The PDK used here is IHP SG13G2 with a modified .lib file: the timing, capacitance and power values were changed, while the .lef, .gds and wire RC files are unchanged. All results below are for the modified .lib, and differ from what the original PDK gives.

<file path="config.mk">
export PLATFORM = ihp-sg13g2
export DESIGN_NAME = wb_port_arbiter_flat
export DESIGN_NICKNAME = d
export VERILOG_FILES = /design/src/rtl/wb_port_arbiter_if.sv /design/src/rtl/wb_port_arbiter.sv /design/src/flat_wrapper.sv
export SDC_FILE = /design/constraint.sdc
export NUM_CORES = 1
export LEC_CHECK = 0
export ABC_AREA = 1
export BUFFER_PORTS_ARGS = -buffer_cell sg13g2_buf_2
export CAP_MARGIN = 20
export CORE_MARGIN = 22
export CORE_UTILIZATION = 39
export DETAILED_ROUTE_END_ITERATION = 8
export GPL_ROUTABILITY_DRIVEN = 0
export LIB_FILES = /design/modified/sg13g2_stdcell_typ_1p20V_25C.lib
export PLACE_DENSITY_LB_ADDON = 0.2
export SYNTH_ARGS = -nofsm -noshare
export SYNTH_HDL_FRONTEND = slang
export SYNTH_SLANG_ARGS = --single-unit
</file>
<file path="constraint.sdc">
create_clock -name clk -period 1.3 [get_ports clk]
set_clock_uncertainty 0.05 [all_clocks]
set_input_delay 0.13 -clock clk [delete_from_list [all_inputs] [get_ports clk]]
set_output_delay 0.13 -clock clk [all_outputs]
set_load 0.1 [all_outputs]
</file>
<file path="src/rtl/wb_port_arbiter_if.sv">
// Writeback port bundle: two requester channels, pipeline hold and the
// registered register-file write port driven by the arbiter.
interface wb_port_arbiter_if #(
    parameter int DATA_W = 32,
    parameter int ADDR_W = 5
);
    logic              hold;
    logic              req0_valid;
    logic [ADDR_W-1:0] req0_addr;
    logic [DATA_W-1:0] req0_data;
    logic              req0_ready;
    logic              req1_valid;
    logic [ADDR_W-1:0] req1_addr;
    logic [DATA_W-1:0] req1_data;
    logic              req1_ready;
    logic              mux_sel;
    logic              wr_en;
    logic [ADDR_W-1:0] wr_addr;
    logic [DATA_W-1:0] wr_data;
    logic              collide;

    modport master (
        output hold,
        output req0_valid, req0_addr, req0_data,
        output req1_valid, req1_addr, req1_data,
        input  req0_ready, req1_ready,
        input  mux_sel, wr_en, wr_addr, wr_data, collide
    );

    modport slave (
        input  hold,
        input  req0_valid, req0_addr, req0_data,
        input  req1_valid, req1_addr, req1_data,
        output req0_ready, req1_ready,
        output mux_sel, wr_en, wr_addr, wr_data, collide
    );
endinterface

</file>
<file path="src/rtl/wb_port_arbiter.sv">
// Round-robin arbiter for the single register-file write port (ALU vs load).
// Optional macro WB_COLLIDE_EN: same-address collisions drop the ALU write.
module wb_port_arbiter #(
    parameter int DATA_W = 32,
    parameter int ADDR_W = 5
) (
    input  logic              clk,
    input  logic              rst,
    wb_port_arbiter_if.slave  bus
);
    logic              last_grant_q, last_grant_d;
    logic              mux_sel_q, mux_sel_d;
    logic              wr_en_q, wr_en_d;
    logic [ADDR_W-1:0] wr_addr_q, wr_addr_d;
    logic [DATA_W-1:0] wr_data_q, wr_data_d;

    logic              blocked;
    logic              coll;
    logic              grant0;
    logic              grant1;
    logic              accept;
    logic [ADDR_W-1:0] win_addr;

    always_comb begin
        blocked = rst | bus.hold;
`ifdef WB_COLLIDE_EN
        coll = !blocked && bus.req0_valid && bus.req1_valid &&
               (bus.req0_addr == bus.req1_addr) && (bus.req0_addr != '0);
`else
        coll = 1'b0;
`endif
        // Tie goes to the source that did not win last time.
        grant0 = !blocked && bus.req0_valid && (!bus.req1_valid || last_grant_q);
        grant1 = !blocked && bus.req1_valid && (!bus.req0_valid || !last_grant_q || coll);
        accept = grant0 | grant1;
        win_addr = grant1 ? bus.req1_addr : bus.req0_addr;
    end

    // A collision consumes source 0 too, but only source 1 is written.
    assign bus.req0_ready = grant0 | coll;
    assign bus.req1_ready = grant1;

    always_comb begin
        last_grant_d = last_grant_q;
        mux_sel_d    = mux_sel_q;
        wr_addr_d    = wr_addr_q;
        wr_data_d    = wr_data_q;
        wr_en_d      = 1'b0;
        if (accept) begin
            last_grant_d = grant1;
            mux_sel_d    = grant1;
            wr_addr_d    = win_addr;
            wr_data_d    = grant1 ? bus.req1_data : bus.req0_data;
            wr_en_d      = (win_addr != '0);
        end
    end

    always_ff @(posedge clk) begin
        if (rst) begin
            last_grant_q <= 1'b1;
            mux_sel_q    <= 1'b0;
            wr_en_q      <= 1'b0;
            wr_addr_q    <= '0;
            wr_data_q    <= '0;
        end else begin
            last_grant_q <= last_grant_d;
            mux_sel_q    <= mux_sel_d;
            wr_en_q      <= wr_en_d;
            wr_addr_q    <= wr_addr_d;
            wr_data_q    <= wr_data_d;
        end
    end

    assign bus.mux_sel = mux_sel_q;
    assign bus.wr_en   = wr_en_q;
    assign bus.wr_addr = wr_addr_q;
    assign bus.wr_data = wr_data_q;

`ifdef WB_COLLIDE_EN
    logic collide_q;

    always_ff @(posedge clk) begin
        if (rst) begin
            collide_q <= 1'b0;
        end else begin
            collide_q <= coll;
        end
    end

    assign bus.collide = collide_q;
`else
    assign bus.collide = 1'b0;
`endif
endmodule

</file>
<file path="src/flat_wrapper.sv">
// flat-port wrapper written by rule: the top's interface ports become plain ports
module wb_port_arbiter_flat 
#(
    parameter int DATA_W = 32,
    parameter int ADDR_W = 5
)
  (clk, rst, bus_hold, bus_req0_valid, bus_req0_addr, bus_req0_data, bus_req1_valid, bus_req1_addr, bus_req1_data, bus_req0_ready, bus_req1_ready, bus_mux_sel, bus_wr_en, bus_wr_addr, bus_wr_data, bus_collide);
  wb_port_arbiter_if #(.DATA_W(DATA_W), .ADDR_W(ADDR_W)) bus_i ();
  input  logic clk;
  input  logic rst;
  input wire logic [$bits(bus_i.hold)-1:0] bus_hold;
  input wire logic [$bits(bus_i.req0_valid)-1:0] bus_req0_valid;
  input wire logic [$bits(bus_i.req0_addr)-1:0] bus_req0_addr;
  input wire logic [$bits(bus_i.req0_data)-1:0] bus_req0_data;
  input wire logic [$bits(bus_i.req1_valid)-1:0] bus_req1_valid;
  input wire logic [$bits(bus_i.req1_addr)-1:0] bus_req1_addr;
  input wire logic [$bits(bus_i.req1_data)-1:0] bus_req1_data;
  output wire logic [$bits(bus_i.req0_ready)-1:0] bus_req0_ready;
  output wire logic [$bits(bus_i.req1_ready)-1:0] bus_req1_ready;
  output wire logic [$bits(bus_i.mux_sel)-1:0] bus_mux_sel;
  output wire logic [$bits(bus_i.wr_en)-1:0] bus_wr_en;
  output wire logic [$bits(bus_i.wr_addr)-1:0] bus_wr_addr;
  output wire logic [$bits(bus_i.wr_data)-1:0] bus_wr_data;
  output wire logic [$bits(bus_i.collide)-1:0] bus_collide;
  assign bus_i.hold = bus_hold;
  assign bus_i.req0_valid = bus_req0_valid;
  assign bus_i.req0_addr = bus_req0_addr;
  assign bus_i.req0_data = bus_req0_data;
  assign bus_i.req1_valid = bus_req1_valid;
  assign bus_i.req1_addr = bus_req1_addr;
  assign bus_i.req1_data = bus_req1_data;
  assign bus_req0_ready = bus_i.req0_ready;
  assign bus_req1_ready = bus_i.req1_ready;
  assign bus_mux_sel = bus_i.mux_sel;
  assign bus_wr_en = bus_i.wr_en;
  assign bus_wr_addr = bus_i.wr_addr;
  assign bus_wr_data = bus_i.wr_data;
  assign bus_collide = bus_i.collide;
  wb_port_arbiter #(.DATA_W(DATA_W), .ADDR_W(ADDR_W)) u_core (.clk(clk), .rst(rst), .bus(bus_i));
endmodule
</file>
<file path="ihp-sg13g2_excerpts/config.mk">
# Excerpt of ihp-sg13g2/config.mk
# A value set with ?= is a default, which the design's own settings replace.
export DONT_USE_CELLS += \
sg13g2_lgcp_1 \
sg13g2_sighold \
sg13g2_slgcp_1 \
sg13g2_dfrbp_2
export IO_PLACER_V ?= Metal2
export IO_PLACER_H ?= Metal3
export CORE_MARGIN ?= 17.5
export PLACE_DENSITY ?= 0.65
export MIN_ROUTING_LAYER    ?= Metal2
export MAX_ROUTING_LAYER    ?= Metal5
</file>
<file path="ihp-sg13g2_excerpts/tech.lef">
# Excerpt of ihp-sg13g2/lef/sg13g2_tech.lef
LAYER Metal1
  TYPE ROUTING ;
  DIRECTION HORIZONTAL ;
  PITCH 0.42 ;
  WIDTH 0.16 ;
END Metal1
LAYER Metal2
  TYPE ROUTING ;
  DIRECTION VERTICAL ;
  PITCH 0.48 ;
  WIDTH 0.20 ;
END Metal2
LAYER Metal3
  TYPE ROUTING ;
  DIRECTION HORIZONTAL ;
  PITCH 0.42 ;
  WIDTH 0.20 ;
END Metal3
LAYER Metal4
  TYPE ROUTING ;
  DIRECTION VERTICAL ;
  PITCH 0.48 ;
  WIDTH 0.20 ;
END Metal4
LAYER Metal5
  TYPE ROUTING ;
  DIRECTION HORIZONTAL ;
  PITCH 0.42 ;
  WIDTH 0.20 ;
END Metal5
# Excerpt of ihp-sg13g2/lef/sg13g2_stdcell.lef
SITE CoreSite
  CLASS CORE ;
  SIZE 0.48 BY 3.78 ;
END CoreSite
</file>
<file path="ihp-sg13g2_excerpts/setRC.tcl">
# Excerpt of ihp-sg13g2/setRC.tcl
# kohm/um and pF/um, for estimates until the routed wires are extracted.
set_layer_rc -layer Metal2 -resistance 2.53519E-03 -capacitance 1.69121E-04
set_layer_rc -layer Metal3 -resistance 1.54329E-03 -capacitance 1.82832E-04
set_layer_rc -layer Metal4 -resistance 6.31424E-04 -capacitance 1.66454E-04
set_layer_rc -layer Metal5 -resistance 6.84051E-04 -capacitance 8.57431E-05
set_wire_rc -signal -resistance 2.07259E-03 -capacitance 1.73072E-04
set_wire_rc -clock -resistance 2.48603E-03 -capacitance 1.44812E-04
</file>
<file path="ihp-sg13g2_excerpts/modified/cells.lib">
/* modified .lib (not the original values) */
/* An excerpt, not the whole library; the values are the modified ones that the flow read. Cells:
   for some kinds of gate, the type with the most total area after synthesis of the first run. Some
   cells of the worst setup path after synthesis of the first run are included. Some of that path's
   arcs have their delay table, with only the index points near the path's slews and loads. The
   other tables are samples, cut to their first index points. Other cells, attributes and tables are
   omitted. */
/* /design/modified/sg13g2_stdcell_typ_1p20V_25C.lib (modified) */
library (sg13g2_stdcell_typ_1p20V_25C) {
  delay_model : table_lookup;
  capacitive_load_unit (1,pf);
  leakage_power_unit : "1pW";
  time_unit : "1ns";
  voltage_unit : "1V";
  input_threshold_pct_fall : 50;
  input_threshold_pct_rise : 50;
  nom_voltage : 1.2;
  output_threshold_pct_fall : 50;
  output_threshold_pct_rise : 50;
  slew_lower_threshold_pct_fall : 20;
  slew_lower_threshold_pct_rise : 20;
  slew_upper_threshold_pct_fall : 80;
  slew_upper_threshold_pct_rise : 80;
  power_lut_template (POWER_7x7ds1) {
    variable_1 : input_transition_time;
    variable_2 : total_output_net_capacitance;
  }
  lu_table_template (TIMING_DELAY_7x7ds1) {
    variable_1 : input_net_transition;
    variable_2 : total_output_net_capacitance;
  }
  power_lut_template (passive_POWER_7x1ds1) {
    variable_1 : input_transition_time;
  }
  cell (sg13g2_a21oi_1) {
    area : 9.072;
    cell_leakage_power : 82.4234;
    pin (Y) {
      direction : "output";
      function : "!((A1*A2)+B1)";
      timing () {
        related_pin : "A1";
        timing_sense : negative_unate;
        timing_type : combinational;
        cell_rise (TIMING_DELAY_7x7ds1) {
          index_1 ("0.0186, 0.0966");
          index_2 ("0.001, 0.0234, 0.039");
          values ( \
            "0.0436265, 0.166194, 0.249924", \
            "0.0675625, 0.196381, 0.280506" \
          );
        }
      }
    }
    pin (A1) {
      direction : "input";
      capacitance : 0.00319476;
    }
    pin (A2) {
      direction : "input";
      capacitance : 0.00323246;
    }
    pin (B1) {
      direction : "input";
      capacitance : 0.00305099;
    }
  }
  cell (sg13g2_buf_2) {
    area : 9.072;
    pin (X) {
      direction : "output";
      function : "A";
      timing () {
        related_pin : "A";
        timing_sense : positive_unate;
        timing_type : combinational;
        cell_rise (TIMING_DELAY_7x7ds1) {
          index_1 ("0.0186, 0.0966");
          index_2 ("0.078, 0.1296");
          values ( \
            "0.209059, 0.297559", \
            "0.256381, 0.344819" \
          );
        }
      }
    }
    pin (A) {
      direction : "input";
      capacitance : 0.00330027;
    }
  }
  cell (sg13g2_buf_4) {
    area : 14.5152;
    cell_leakage_power : 202.412;
    pin (X) {
      direction : "output";
      function : "A";
      timing () {
        related_pin : "A";
        timing_sense : positive_unate;
        timing_type : combinational;
        cell_fall (TIMING_DELAY_7x7ds1) {
          index_1 ("0.0186, 0.0966");
          index_2 ("0.001, 0.0936");
          values ( \
            "0.0768069, 0.155775", \
            "0.122809, 0.203018" \
          );
        }
      }
    }
    pin (A) {
      direction : "input";
      capacitance : 0.00466471;
    }
  }
  cell (sg13g2_dfrbpq_1) {
    area : 48.9888;
    cell_leakage_power : 316.52;
    pin (Q) {
      direction : "output";
      function : "IQ";
      timing () {
        related_pin : "CLK";
        timing_sense : non_unate;
        timing_type : rising_edge;
        cell_fall (TIMING_DELAY_7x7ds1) {
          index_1 ("0.0186, 0.0966");
          index_2 ("0.001, 0.0234");
          values ( \
            "0.186685, 0.253033", \
            "0.232192, 0.298692" \
          );
        }
      }
    }
    pin (CLK) {
      direction : "input";
      capacitance : 0.00310204;
      internal_power () {
        rise_power (passive_POWER_7x1ds1) {
          index_1 ("0.0186, 0.0966");
          values ( \
            "0.00762229, 0.00735574" \
          );
        }
      }
    }
    pin (D) {
      direction : "input";
      capacitance : 0.00158997;
    }
    pin (RESET_B) {
      direction : "input";
      capacitance : 0.00569706;
    }
    ff (IQ,IQN) {
      clear : "RESET_B'";
      clocked_on : "CLK";
      next_state : "D";
    }
  }
  cell (sg13g2_inv_1) {
    area : 5.4432;
    cell_leakage_power : 70.5636;
    pin (Y) {
      direction : "output";
      function : "!(A)";
      timing () {
        related_pin : "A";
        timing_sense : negative_unate;
        timing_type : combinational;
        cell_fall (TIMING_DELAY_7x7ds1) {
          index_1 ("0.0186, 0.0966, 0.174");
          index_2 ("0.001, 0.0234");
          values ( \
            "0.0176966, 0.0642119", \
            "0.0353189, 0.104886", \
            "0.0448621, 0.135187" \
          );
        }
      }
      internal_power () {
        related_pin : "A";
        rise_power (POWER_7x7ds1) {
          index_1 ("0.0186, 0.0966, 0.174");
          index_2 ("0.001, 0.0234, 0.039");
          values ( \
            "0.00101731, 0.0013082, 0.0013042", \
            "0.00101701, 0.00114627, 0.00119763", \
            "0.00113994, 0.00110895, 0.00113998" \
          );
        }
      }
    }
    pin (A) {
      direction : "input";
      capacitance : 0.00407178;
    }
  }
  cell (sg13g2_inv_2) {
    area : 7.2576;
    pin (Y) {
      direction : "output";
      function : "!(A)";
      timing () {
        related_pin : "A";
        timing_sense : negative_unate;
        timing_type : combinational;
        cell_rise (TIMING_DELAY_7x7ds1) {
          index_1 ("0.0186, 0.0966");
          index_2 ("0.001, 0.0468");
          values ( \
            "0.0159148, 0.0750289", \
            "0.0299605, 0.112777" \
          );
        }
      }
    }
    pin (A) {
      direction : "input";
      capacitance : 0.00805833;
    }
  }
  cell (sg13g2_nand2_1) {
    area : 7.2576;
    cell_leakage_power : 95.0574;
    pin (Y) {
      direction : "output";
      function : "!(A*B)";
      timing () {
        related_pin : "A";
        timing_sense : negative_unate;
        timing_type : combinational;
        cell_rise (TIMING_DELAY_7x7ds1) {
          index_1 ("0.0186, 0.0966");
          index_2 ("0.001, 0.0234");
          values ( \
            "0.0156754, 0.0599336", \
            "0.0301569, 0.089364" \
          );
        }
        cell_fall (TIMING_DELAY_7x7ds1) {
          index_1 ("0.0186, 0.0966");
          index_2 ("0.001, 0.0234");
          values ( \
            "0.020803, 0.085658", \
            "0.0365225, 0.114263" \
          );
        }
      }
      internal_power () {
        related_pin : "B";
        rise_power (POWER_7x7ds1) {
          index_1 ("0.0186, 0.0966, 0.174");
          index_2 ("0.001, 0.0234");
          values ( \
            "0.00140025, 0.00150616", \
            "0.00129074, 0.00140844", \
            "0.00137425, 0.00136417" \
          );
        }
      }
    }
    pin (A) {
      direction : "input";
      capacitance : 0.00288593;
    }
    pin (B) {
      direction : "input";
      capacitance : 0.00297812;
    }
  }
  cell (sg13g2_nor2_2) {
    area : 10.8864;
    cell_leakage_power : 99.5166;
    pin (Y) {
      direction : "output";
      function : "!(A+B)";
      timing () {
        related_pin : "A";
        timing_sense : negative_unate;
        timing_type : combinational;
        cell_rise (TIMING_DELAY_7x7ds1) {
          index_1 ("0.0186, 0.0966, 0.174");
          index_2 ("0.001, 0.0234, 0.039");
          values ( \
            "0.0346672, 0.0934586, 0.133373", \
            "0.0552007, 0.12047, 0.161085", \
            "0.0656396, 0.141442, 0.184426" \
          );
        }
      }
    }
    pin (A) {
      direction : "input";
      capacitance : 0.00725415;
    }
    pin (B) {
      direction : "input";
      capacitance : 0.0070054;
    }
  }
  cell (sg13g2_tiehi) {
    area : 7.2576;
    cell_leakage_power : 32.517;
    pin (L_HI) {
      direction : "output";
      function : "1";
    }
  }
}
</file>
Results with the modified .lib:
# Use of the excerpt's cells after synthesis of the first run

Instances and area:

| library cell                 | count | area of all instances (µm²) |
|---|---|---|
| dfrbpq_1                     | 40    | 1959.6 |
| nand2_1                      | 111   | 805.6 |
| inv_1                        | 38    | 206.8 |
| buf_4                        | 6     | 87.1 |
| a21oi_1                      | 5     | 45.4 |
| buf_2                        | 4     | 36.3 |
| inv_2                        | 2     | 14.5 |
| nor2_2                       | 1     | 10.9 |
| tiehi                        | 1     | 7.3 |
| types not in the excerpt (9) | 129   | 1206.6 |
| total                        | 337   | 4380.0 |

# Cell delays on the worst setup path before layout of the first run

No wires, ideal clock.

Path kind: flip-flop to flip-flop
Launch clock arrival: 0.0000 ns

Arc by arc:

| library cell | timing arc | transitions  | slew at the input (ns) | load capacitance (pF) | cell delay (ns) |
|---|---|---|---|---|---|
| dfrbpq_1     | CLK to Q   | rise to fall | 0.0000                 | 0.0079                | 0.1963 |
| nand2_1      | A to Y     | fall to rise | 0.0415                 | 0.0125                | 0.0450 |
| nand3_1      | C to Y     | rise to fall | 0.0440                 | 0.0045                | 0.0599 |
| buf_4        | A to X     | fall to fall | 0.0477                 | 0.0235                | 0.1133 |
| inv_2        | A to Y     | fall to rise | 0.0414                 | 0.0258                | 0.0557 |
| buf_2        | A to X     | rise to rise | 0.0554                 | 0.1283                | 0.3176 |
| nand2b_1     | B to Y     | rise to fall | 0.3305                 | 0.0028                | 0.0738 |
| nand3_1      | A to Y     | fall to rise | 0.0468                 | 0.0029                | 0.0278 |
| nand2_1      | A to Y     | rise to fall | 0.0248                 | 0.0028                | 0.0275 |
| nand2_1      | A to Y     | fall to rise | 0.0227                 | 0.0042                | 0.0228 |
| inv_1        | A to Y     | rise to fall | 0.0341                 | 0.0016                | 0.0226 |

Arrival time: 0.9621 ns
Data required time: 1.1104 ns
Slack: 0.1483 ns

Results with the modified .lib:
==> summary.md, run 1 <==
| Metric | Value |
|---|---|
| Run status | `complete, no violations` |
| Number of sinks handled by clock tree synthesis | `40` |
| Number of detailed-route iterations in the first pass | `4` |
| Largest net degree at the start of global routing | `9` |
| Type of the worst min-delay path | `input port to flop` |
| Number of antenna violations at the first check in global routing | `0` |
| Most frequent cells in the layout | `buf_2 (128), nand2_1 (111), nand2b_1 (73)` |
| H-tree Lvls | `3` |
| Residual antenna-violating net count after detailed routing | `0` |
| Die area | `~0.022 mm2` |
| Required arrival time at the worst endpoint | `approximately 1.4 ns` |
| Cell family contributing the most delay on the critical path | `buffers and inverters` |
| Gate count of the mapped netlist | `approximately 340` |
| Count of buffer and inverter cells on the critical path | `4` |
| Tcrit/Tclk final | `0.9196` |
| Skew-Pair Late Insertion Delay | `~0.3 ns` |
| Post-layout total power | `around 2.3 mW` |
| Slowest stage delay, CP | `0.24 ns` |
| Register-to-Register Path Depth | `10` |
| CP endpoint | `u_core.bus.wr_data[6]$_SDFFE_PP0P_` |
| Leading cell type in the layout, fill and taps excluded | `buf_2` |
| Cts bufs inserted | `9` |
| Endpoint kind of the worst setup timing path | `flop` |
| Synthesized cell area | `approximately 0.0044 mm2` |
| Kind of critical path | `flop to flop` |
| GRT overflow | `0` |
| Die height | `about 150 um` |
| Maximum fanout encountered on the critical timing path | `8` |
| Hold Violations, Final | `0` |
| Worst-case headroom to the max-slew limit | `0.8852` |
| Number of synthesized register bits | `40` |
| Fill cell count | `647` |
| Power density over cell area | `365.8 mW/mm2` |
| GR Util All Layers | `0.06715` |
| Startpoint type of the worst setup path | `flop` |
| Area of the core | `roughly 0.011 mm2` |
| Ant diodes | `0` |
| Number of pins exceeding their max-slew limit in the final report | `0` |
| Sum Neg Setup Slack | `0 ns` |
| Max stage delay cell, worst path | `dfrbpq_1` |
| Chip Width | `150.0 um` |
| Cell chain of the critical path | `nand2_1, nand3_1, buf_2, nand2_2, buf_8, buf_8, nand3_1, nand2_1, nand2_1, inv_1` |
| Average routed wire per standard cell | `about 21 um` |
| Peak supply drop | `around 8300 uV` |
| Top-level I/O count | `121` |
| Initial Utilization | `0.4064` |
| Sequential area share after synthesis | `0.4474` |
| Count of maximum capacitance violations | `0` |
| CTS tree | `done` |
| Post-synthesis to final-layout area growth | `40.47%` |
| DR iter-0 viols | `42` |
| R2r endpoint | `u_core.bus.wr_data[6]$_SDFFE_PP0P_` |
| Global-route wire length before repair | `~16000 um` |
| Clock Tree Root | `buf_4` |
| Setup crit start | `u_core.last_grant_q$_SDFFE_PP1P_` |
| Logic depth of the worst setup path including buffers | `10` |
| Worst flop-to-flop path startpoint | `u_core.last_grant_q$_SDFFE_PP1P_` |
| Flop2flop setup slack | `roughly 0.10 ns` |
| Number of nets in the layout | `~610` |
| Detailed-placement wirelength estimate | `9189 um` |
| Remaining design rule violation count | `0` |
| Final worst path period need | `between 1 and 1.5 ns` |
| Number of max-fanout violations in the final report | `0` |
| Count of inserted tapcells | `0` |
| Final Hold Slack | `roughly 0.015 ns` |
| Crit-path most repeated cell | `nand2_1` |
| Vias in the first global route | `about 2500` |
| Worst-Margin Slew | `~0.29 ns` |
| Final number of setup-violating endpoints | `0` |
| Clock Tree Buf Depth | `2` |
| Fmax | `836.5 MHz` |
| Data arrival time of the worst path | `1.31 ns` |
| Clock edge transition at the registers on the reported setup and hold paths | `roughly 0.050 ns` |
| Row Count | `27` |
| Total Wirelength | `about 11000 um` |
| Via total after detailed routing | `2361` |
| Port-buffer cells | `roughly 120` |
| Detailed-route vias per instance | `4.506` |
| Number of distinct library cells after synthesis | `18` |
| Leak | `approximately 200 nW` |
| Fraction of layout cells with a size suffix above 1 | `0.2958` |
| Yosys Warn Count | `1` |
| Unrepaired setup endpoints after global routing | `false` |
| Syn Area/Cell | `13.00 um2` |
[flip-flops by register name, summed over array words and instances, names as in the netlist]
| signal | flops |
|---|---|
| u_core.bus.wr_addr | 5 |
| u_core.bus.mux_sel | 1 |
| u_core.bus.wr_data | 32 |
| u_core.bus.wr_en | 1 |
| u_core.last_grant_q | 1 |
[synthesized netlist by cell type (all sizes together)]
| master | n | area share |
|---|---|---|
| buf | 19 | 0.054 |
| tiehi | 1 | 0.0017 |
| dfrbpq | 40 | 0.45 |
| a21oi | 5 | 0.010 |
| nand3 | 40 | 0.083 |
| tielo | 1 | 0.0017 |
| nand2b | 73 | 0.15 |
| nand2 | 112 | 0.19 |
| nor2 | 2 | 0.0041 |
| nor2b | 1 | 0.0021 |
| inv | 40 | 0.051 |
| nand4 | 3 | 0.0075 |
[timing repair]
action	CTS	global route
setup buffers	1	2
hold buffers	1	0
endpoints found under the setup margin	2	39
pin swaps	0	1
endpoints found under the hold margin	3	0
resized for setup	7	12
[worst reg2reg max path, stage delays in order, from the launching register on]
cell and delay [ns]:
dfrbpq_1 0.24, nand2_1 0.06, nand3_1 0.10, buf_2 0.16, nand2_2 0.08, buf_8 0.13
buf_8 0.10, nand3_1 0.06, nand2_1 0.03, nand2_1 0.03, inv_1 0.03
[worst min path at each step]
stage,end,startpoint,depth (start not counted)
global placement,u_core.bus.mux_sel$_SDFFE_PP0P_,u_core.bus.mux_sel$_SDFFE_PP0P_,2
detailed placement,u_core.bus.mux_sel$_SDFFE_PP0P_,u_core.bus.mux_sel$_SDFFE_PP0P_,2
global route,u_core.bus.wr_addr[2]$_SDFFE_PP0P_,bus_req0_addr[2],4
finish,u_core.bus.wr_addr[3]$_SDFFE_PP0P_,bus_req1_addr[3],4
floorplan,u_core.bus.wr_addr[0]$_SDFFE_PP0P_,rst,1
CTS,u_core.bus.wr_addr[3]$_SDFFE_PP0P_,bus_req1_addr[3],4
[cell families (layout without fill, tap and decap cells)]
logic type,count (synthesis),in the layout,share of synthesized area
buffers and inverters,59,207,0.1048
flip-flops,40,40,0.4474
AO/OA/AOI/OAI,5,5,0.01036
other,2,41,0.003314
AND/OR/NAND/NOR,231,231,0.4341
[stage by stage]
stage | worst slack, ns | std cells | cell area (um2) | util
after floorplan | 0.1483 | 376 | 4663 | -
after global placement | 0.08371 | 512 | 5917 | 0.5490
after detailed placement | 0.02279 | 512 | 5917 | 0.5490
after CTS | 0.004534 | 522 | 6084 | 0.5645
after global routing | 0.006188 | 524 | 6153 | 0.5709
final | 0.1045 | 524 | 6153 | 0.5709
[per-layer routing]
layer / wire length [um] / GRT usage / vias to the layer above
Metal1: - / - / 1381
Metal4: 115 / 0 / 0
Metal2: 6348 / 0.1790 / 951
Metal3: 4538 / 0.09951 / 29
Metal5: 0 / 0 / -
[area by class of cell]
cell class	instances	area, um2	area share
clock buffer	9	130.6	0.02123
multi-input combinational	236	1947	0.3164
inverter	40	225.0	0.03657
tie	41	297.6	0.04836
timing repair buffer	158	1593	0.2589
sequential	40	1960	0.3185
[report_power, final]
part,switching [mW],internal (mW)
registers,0.0210,1.20
clock network,0.296,0.177
logic,0.403,0.157
total,0.720,1.53
No activity file was read; power rests on OpenSTA's default activity.
==> run 2: changes to the inputs <==
CORE_ASPECT_RATIO = 1.75   (was not set)
Results with the modified .lib:
==> summary.md, run 2 (synthesis gave the netlist of run 1 again) <==
| Metric | Value |
|---|---|
| Setup slack after layout | `approximately 0.063 ns` |
| Kind of critical path | `flop to flop` |
| Leak | `roughly 200 nW` |
| DR iter-0 viols | `about 110` |
| Number of sinks handled by clock tree synthesis | `40` |
| Flip-flop count of the largest register after layout | `32` |
| Unrepaired setup endpoints after global routing | `true` |
| Most frequent cells in the layout | `buf_2 (125), nand2_1 (111), nand2b_1 (73)` |
| Final number of setup-violating endpoints | `0` |
| Number of max-fanout violations in the final report | `0` |
| Post-synthesis to final-layout area growth | `40.22%` |
| H-tree Lvls | `3` |
| Final worst path period need | `1.237 ns` |
| GR Util All Layers | `0.07051` |
| Fraction of layout cells with a size suffix above 1 | `0.2906` |
| Area of the core | `0.01084 mm2` |
| Die area | `approximately 0.023 mm2` |
| Number of nets in the layout | `approximately 600` |
| Data arrival time of the worst path | `approximately 1.4 ns` |
| GRT overflow | `0` |
| Startpoint type of the worst setup path | `flop` |
| Hold Violations, Final | `0` |
| Cells after DPL | `between 500 and 600` |
| Final Hold Slack | `between 0.02 and 0.025 ns` |
| Endpoint kind of the worst setup timing path | `flop` |
| Amount of wire on Metal3 after detailed routing | `roughly 4000 um` |
| Skew-Pair Late Insertion Delay | `approximately 0.29 ns` |
| CTS tree | `done` |
| Row Count | `36` |
| Average routed wire per standard cell | `about 22 um` |
| Number of detailed-route iterations in the first pass | `4` |
| Tcrit/Tclk final | `0.9514` |
| Wire length on Metal4 | `164 um` |
| Placement Setup Slack | `between 0.05 and 0.06 ns` |
| Top-level I/O count | `121` |
| Routed length on Metal2 | `between 7000 and 8000 um` |
| Die height | `about 180 um` |
| Post-layout total power | `about 2.3 mW` |
| Remaining design rule violation count | `0` |
| Sum Neg Setup Slack | `0 ns` |
| Detailed-placement wirelength estimate | `approximately 10000 um` |
| Ant diodes | `0` |
| Chip Width | `124.1 um` |
| Largest net degree at the start of global routing | `9` |
| Worst-Margin Slew | `around 0.28 ns` |
| Cts bufs inserted | `9` |
| Number of antenna violations at the first check in global routing | `0` |
| Number of pins exceeding their max-slew limit in the final report | `0` |
| Detailed-route vias per instance | `~4.6` |
| Leading cell type in the layout, fill and taps excluded | `buf_2` |
| Total Wirelength | `around 12000 um` |
| Count of inserted tapcells | `0` |
| Maximum fanout encountered on the critical timing path | `8` |
| Clock Tree Root | `buf_4` |
| Residual antenna-violating net count after detailed routing | `0` |
| Port-buffer cells | `~120` |
| Required arrival time at the worst endpoint | `around 1.4 ns` |
| Peak supply drop | `between 3000 and 4000 uV` |
| Worst-case headroom to the max-slew limit | `0.8873` |
| Clock edge transition at the registers on the reported setup and hold paths | `about 0.060 ns` |
| Fmax | `approximately 810 MHz` |
| Vias in the first global route | `2447` |
| Via total after detailed routing | `~2400` |
| Power density over cell area | `~370 mW/mm2` |
| Clock Tree Buf Depth | `2` |
| Global-route wire length before repair | `about 17000 um` |
| Run status | `complete, no violations` |
| Count of maximum capacitance violations | `0` |
| Type of the worst min-delay path | `input port to flop` |
| Initial Utilization | `0.4039` |
| Non-filler cells in the finished layout | `approximately 520` |
[run 2: cell types whose count changed in the layout (fill, tap and decap cells not counted), sizes merged]
cell,change
buf,-1
[run 2: cell type report]
cell class              instances  area, um2
flip-flops and latches         40       1961
multi-input cells             236       1947
inverters                      40      232.2
repair buffers                157       1573
fillers                       666       4701
tie cells                      41      297.6
clock buffers                   9      130.6
[run 2: timing repair]
action,in CTS,in global routing
pin swaps,2,1
resized for setup,5,15
endpoints found under the setup margin,2,39
endpoints found under the hold margin,0,1
setup buffers,1,2
hold buffers,0,1
gates cloned,0,0
[run 2: stage by stage]
step,cell area [um2],utilization
2_1_floorplan,4663,-
3_3_place_gp,5857,0.5402
3_5_place_dp,5857,0.5402
4_1_cts,6022,0.5554
5_1_grt,6142,0.5664
6_report,6142,0.5664
[run 2: report_power, final]
group	total, mW	switching, mW	internal, mW
Clock	0.467	0.290	0.177
Combinational	0.568	0.410	0.157
Sequential	1.22	0.0216	1.20
Total	2.25	0.722	1.53
[run 2: worst paths after layout]
| kind | slack (ns) | depth (start not counted) | start | end |
|---|---|---|---|---|
| setup / recovery | 0.06 | 10 | u_core.last_grant_q$_SDFFE_PP1P_ | u_core.bus.wr_data[23]$_SDFFE_PP0P_ |
| hold / removal | 0.02 | 4 | bus_req0_addr[2] | u_core.bus.wr_addr[2]$_SDFFE_PP0P_ |
| setup reg to reg | 0.06 | 10 | u_core.last_grant_q$_SDFFE_PP1P_ | u_core.bus.wr_data[23]$_SDFFE_PP0P_ |
| hold reg to reg | 0.29 | 2 | u_core.bus.mux_sel$_SDFFE_PP0P_ | u_core.bus.mux_sel$_SDFFE_PP0P_ |
[run 2: worst max-delay path: stages, from the launching register on]
cell      delay, ns
dfrbpq_2       0.24
nand2_1        0.06
nand3_1        0.11
buf_4          0.15
nand2_2        0.11
buf_1          0.13
buf_1          0.11
nand3_1        0.07
nand2_1        0.03
nand2_1        0.03
inv_1          0.02
[run 2: metal layers]
metal	share of wire	up-vias	track usage
Metal1	-	1383	-
Metal2	0.64	1005	0.2159
Metal3	0.35	26	0.08429
Metal4	0.014	2	0
Metal5	0.00026	-	0
==> run 3: changes to the inputs <==
RECOVER_POWER = 25   (was not set)
Results with the modified .lib:
==> summary.md, run 3 (synthesis gave the netlist of run 1 again) <==
| Metric | Value |
|---|---|
| Unrepaired setup endpoints after global routing | `true` |
| Port-buffer cells | `119` |
| Row Count | `36` |
| Maximum fanout encountered on the critical timing path | `8` |
| Count of inserted tapcells | `0` |
| Cells after DPL | `510` |
| Data arrival time of the worst path | `~1.4 ns` |
| Crit-path most repeated cell | `nand2_1` |
| Sum Neg Setup Slack | `0 ns` |
| Required arrival time at the worst endpoint | `about 1.4 ns` |
| Clock Tree Buf Depth | `2` |
| H-tree Lvls | `3` |
| Initial Utilization | `0.4039` |
| Flip-flop count of the largest register after layout | `32` |
| Hold Violations, Final | `0` |
| Vias in the first global route | `approximately 2400` |
| Top-level I/O count | `roughly 120` |
| Non-filler cells in the finished layout | `about 520` |
| Post-layout total power | `~2.2 mW` |
| Die height | `184.2 um` |
| Leak | `around 200 nW` |
| Power density over cell area | `367.6 mW/mm2` |
| Count of maximum capacitance violations | `0` |
| Max stage delay cell, worst path | `dfrbpq_2` |
| Number of nets in the layout | `between 600 and 700` |
| Share of the core filled with cells | `0.5641` |
| Remaining design rule violation count | `0` |
| DR iter-0 viols | `approximately 100` |
| Endpoint kind of the worst setup timing path | `flop` |
| DP Area | `around 0.006 mm2` |
| Fraction of layout cells with a size suffix above 1 | `0.2639` |
| Detailed-placement wirelength estimate | `~9700 um` |
| Die area | `0.02286 mm2` |
| Final worst path period need | `1.237 ns` |
| Kind of critical path | `flop to flop` |
| Skew-Pair Late Insertion Delay | `0.29 ns` |
| Total Wirelength | `11540 um` |
| Placement Setup Slack | `between 0.05 and 0.06 ns` |
| Ant diodes | `0` |
| Largest net degree at the start of global routing | `9` |
| Clock edge transition at the registers on the reported setup and hold paths | `~0.06 ns` |
| Fmax | `between 800 and 900 MHz` |
| Post-synthesis to final-layout area growth | `39.64%` |
| Setup slack after layout | `roughly 0.063 ns` |
| Number of sinks handled by clock tree synthesis | `40` |
| Cell chain of the critical path | `nand2_1, nand3_1, buf_4, nand2_2, buf_1, buf_1, nand3_1, nand2_1, nand2_1, inv_1` |
| Via total after detailed routing | `2413` |
| Cell family contributing the most delay on the critical path | `simple AND/OR/NAND/NOR gates` |
| Final number of setup-violating endpoints | `0` |
| Worst-Margin Slew | `between 0.5 and 0.6 ns` |
| Number of max-fanout violations in the final report | `0` |
| Slowest stage delay, CP | `roughly 0.24 ns` |
| Most frequent cells in the layout | `nand2_1 (111), buf_2 (111), nand2b_1 (73)` |
| Average routed wire per standard cell | `~22 um` |
| Peak supply drop | `between 3000 and 4000 uV` |
| Run status | `complete, no violations` |
| Final Hold Slack | `around 0.024 ns` |
| CTS tree | `done` |
| Number of detailed-route iterations in the first pass | `4` |
| GR Util All Layers | `0.07051` |
| Cts bufs inserted | `9` |
| Global-route wire length before repair | `approximately 17000 um` |
| Clock Tree Root | `buf_4` |
| Startpoint type of the worst setup path | `flop` |
| Type of the worst min-delay path | `input port to flop` |
| Area of the core | `between 0.01 and 0.015 mm2` |
| Residual antenna-violating net count after detailed routing | `0` |
| Tcrit/Tclk final | `0.9519` |
| Detailed-route vias per instance | `roughly 4.6` |
| Number of antenna violations at the first check in global routing | `0` |
| Post-route cell area | `slightly above 0.006 mm2` |
| Count of buffer and inverter cells on the critical path | `4` |
| Number of pins exceeding their max-slew limit in the final report | `0` |
| Chip Width | `about 120 um` |
| GRT overflow | `0` |
| Worst-case headroom to the max-slew limit | `0.7850` |
run 3: cell count changes in the layout (fill, tap and decap cells not counted):
cell,previous run,this run
buf_1,18,32
buf_2,125,111
run 3: per-layer routing:
layer / track usage / vias to the layer above / routed length [um]
Metal5: 0 / - / 3
Metal4: 0 / 2 / 145
Metal3: 0.08429 / 26 / 4003
Metal2: 0.2159 / 1001 / 7391
Metal1: - / 1384 / -
run 3: tightest hold or removal path, cell delays in order:
cell,delay (ns)
buf_2,0.07
nand2b_1,0.05
nand2_1,0.03
a21oi_1,0.05
run 3: final timing paths:
check	slack, ns	to	start	cells after the start
min	0.02	u_core.bus.wr_addr[2]$_SDFFE_PP0P_	bus_req0_addr[2]	4
min reg2reg	0.29	u_core.bus.mux_sel$_SDFFE_PP0P_	u_core.bus.mux_sel$_SDFFE_PP0P_	2
max	0.06	u_core.bus.wr_data[23]$_SDFFE_PP0P_	u_core.last_grant_q$_SDFFE_PP1P_	10
max reg2reg	0.06	u_core.bus.wr_data[23]$_SDFFE_PP0P_	u_core.last_grant_q$_SDFFE_PP1P_	10
run 3: area by class of cell:
class,count,area [um2]
Inverter,40,232.2
Clock buffer,9,130.6
Sequential cell,40,1961
Fill cell,675,4727
Tie cell,41,297.6
Timing Repair Buffer,157,1548
Multi-Input combinational cell,236,1947
run 3: what timing repair did:
item | CTS | global route
pin swaps | 2 | 1
gates resized for setup | 5 | 15
setup endpoints to repair | 2 | 39
endpoints found under the hold margin | 0 | 1
setup buffers | 1 | 2
hold buffers | 0 | 1
run 3: power breakdown:
group | switching, mW | internal (mW)
registers | 0.0212 | 1.20
logic | 0.410 | 0.153
clock network | 0.289 | 0.177
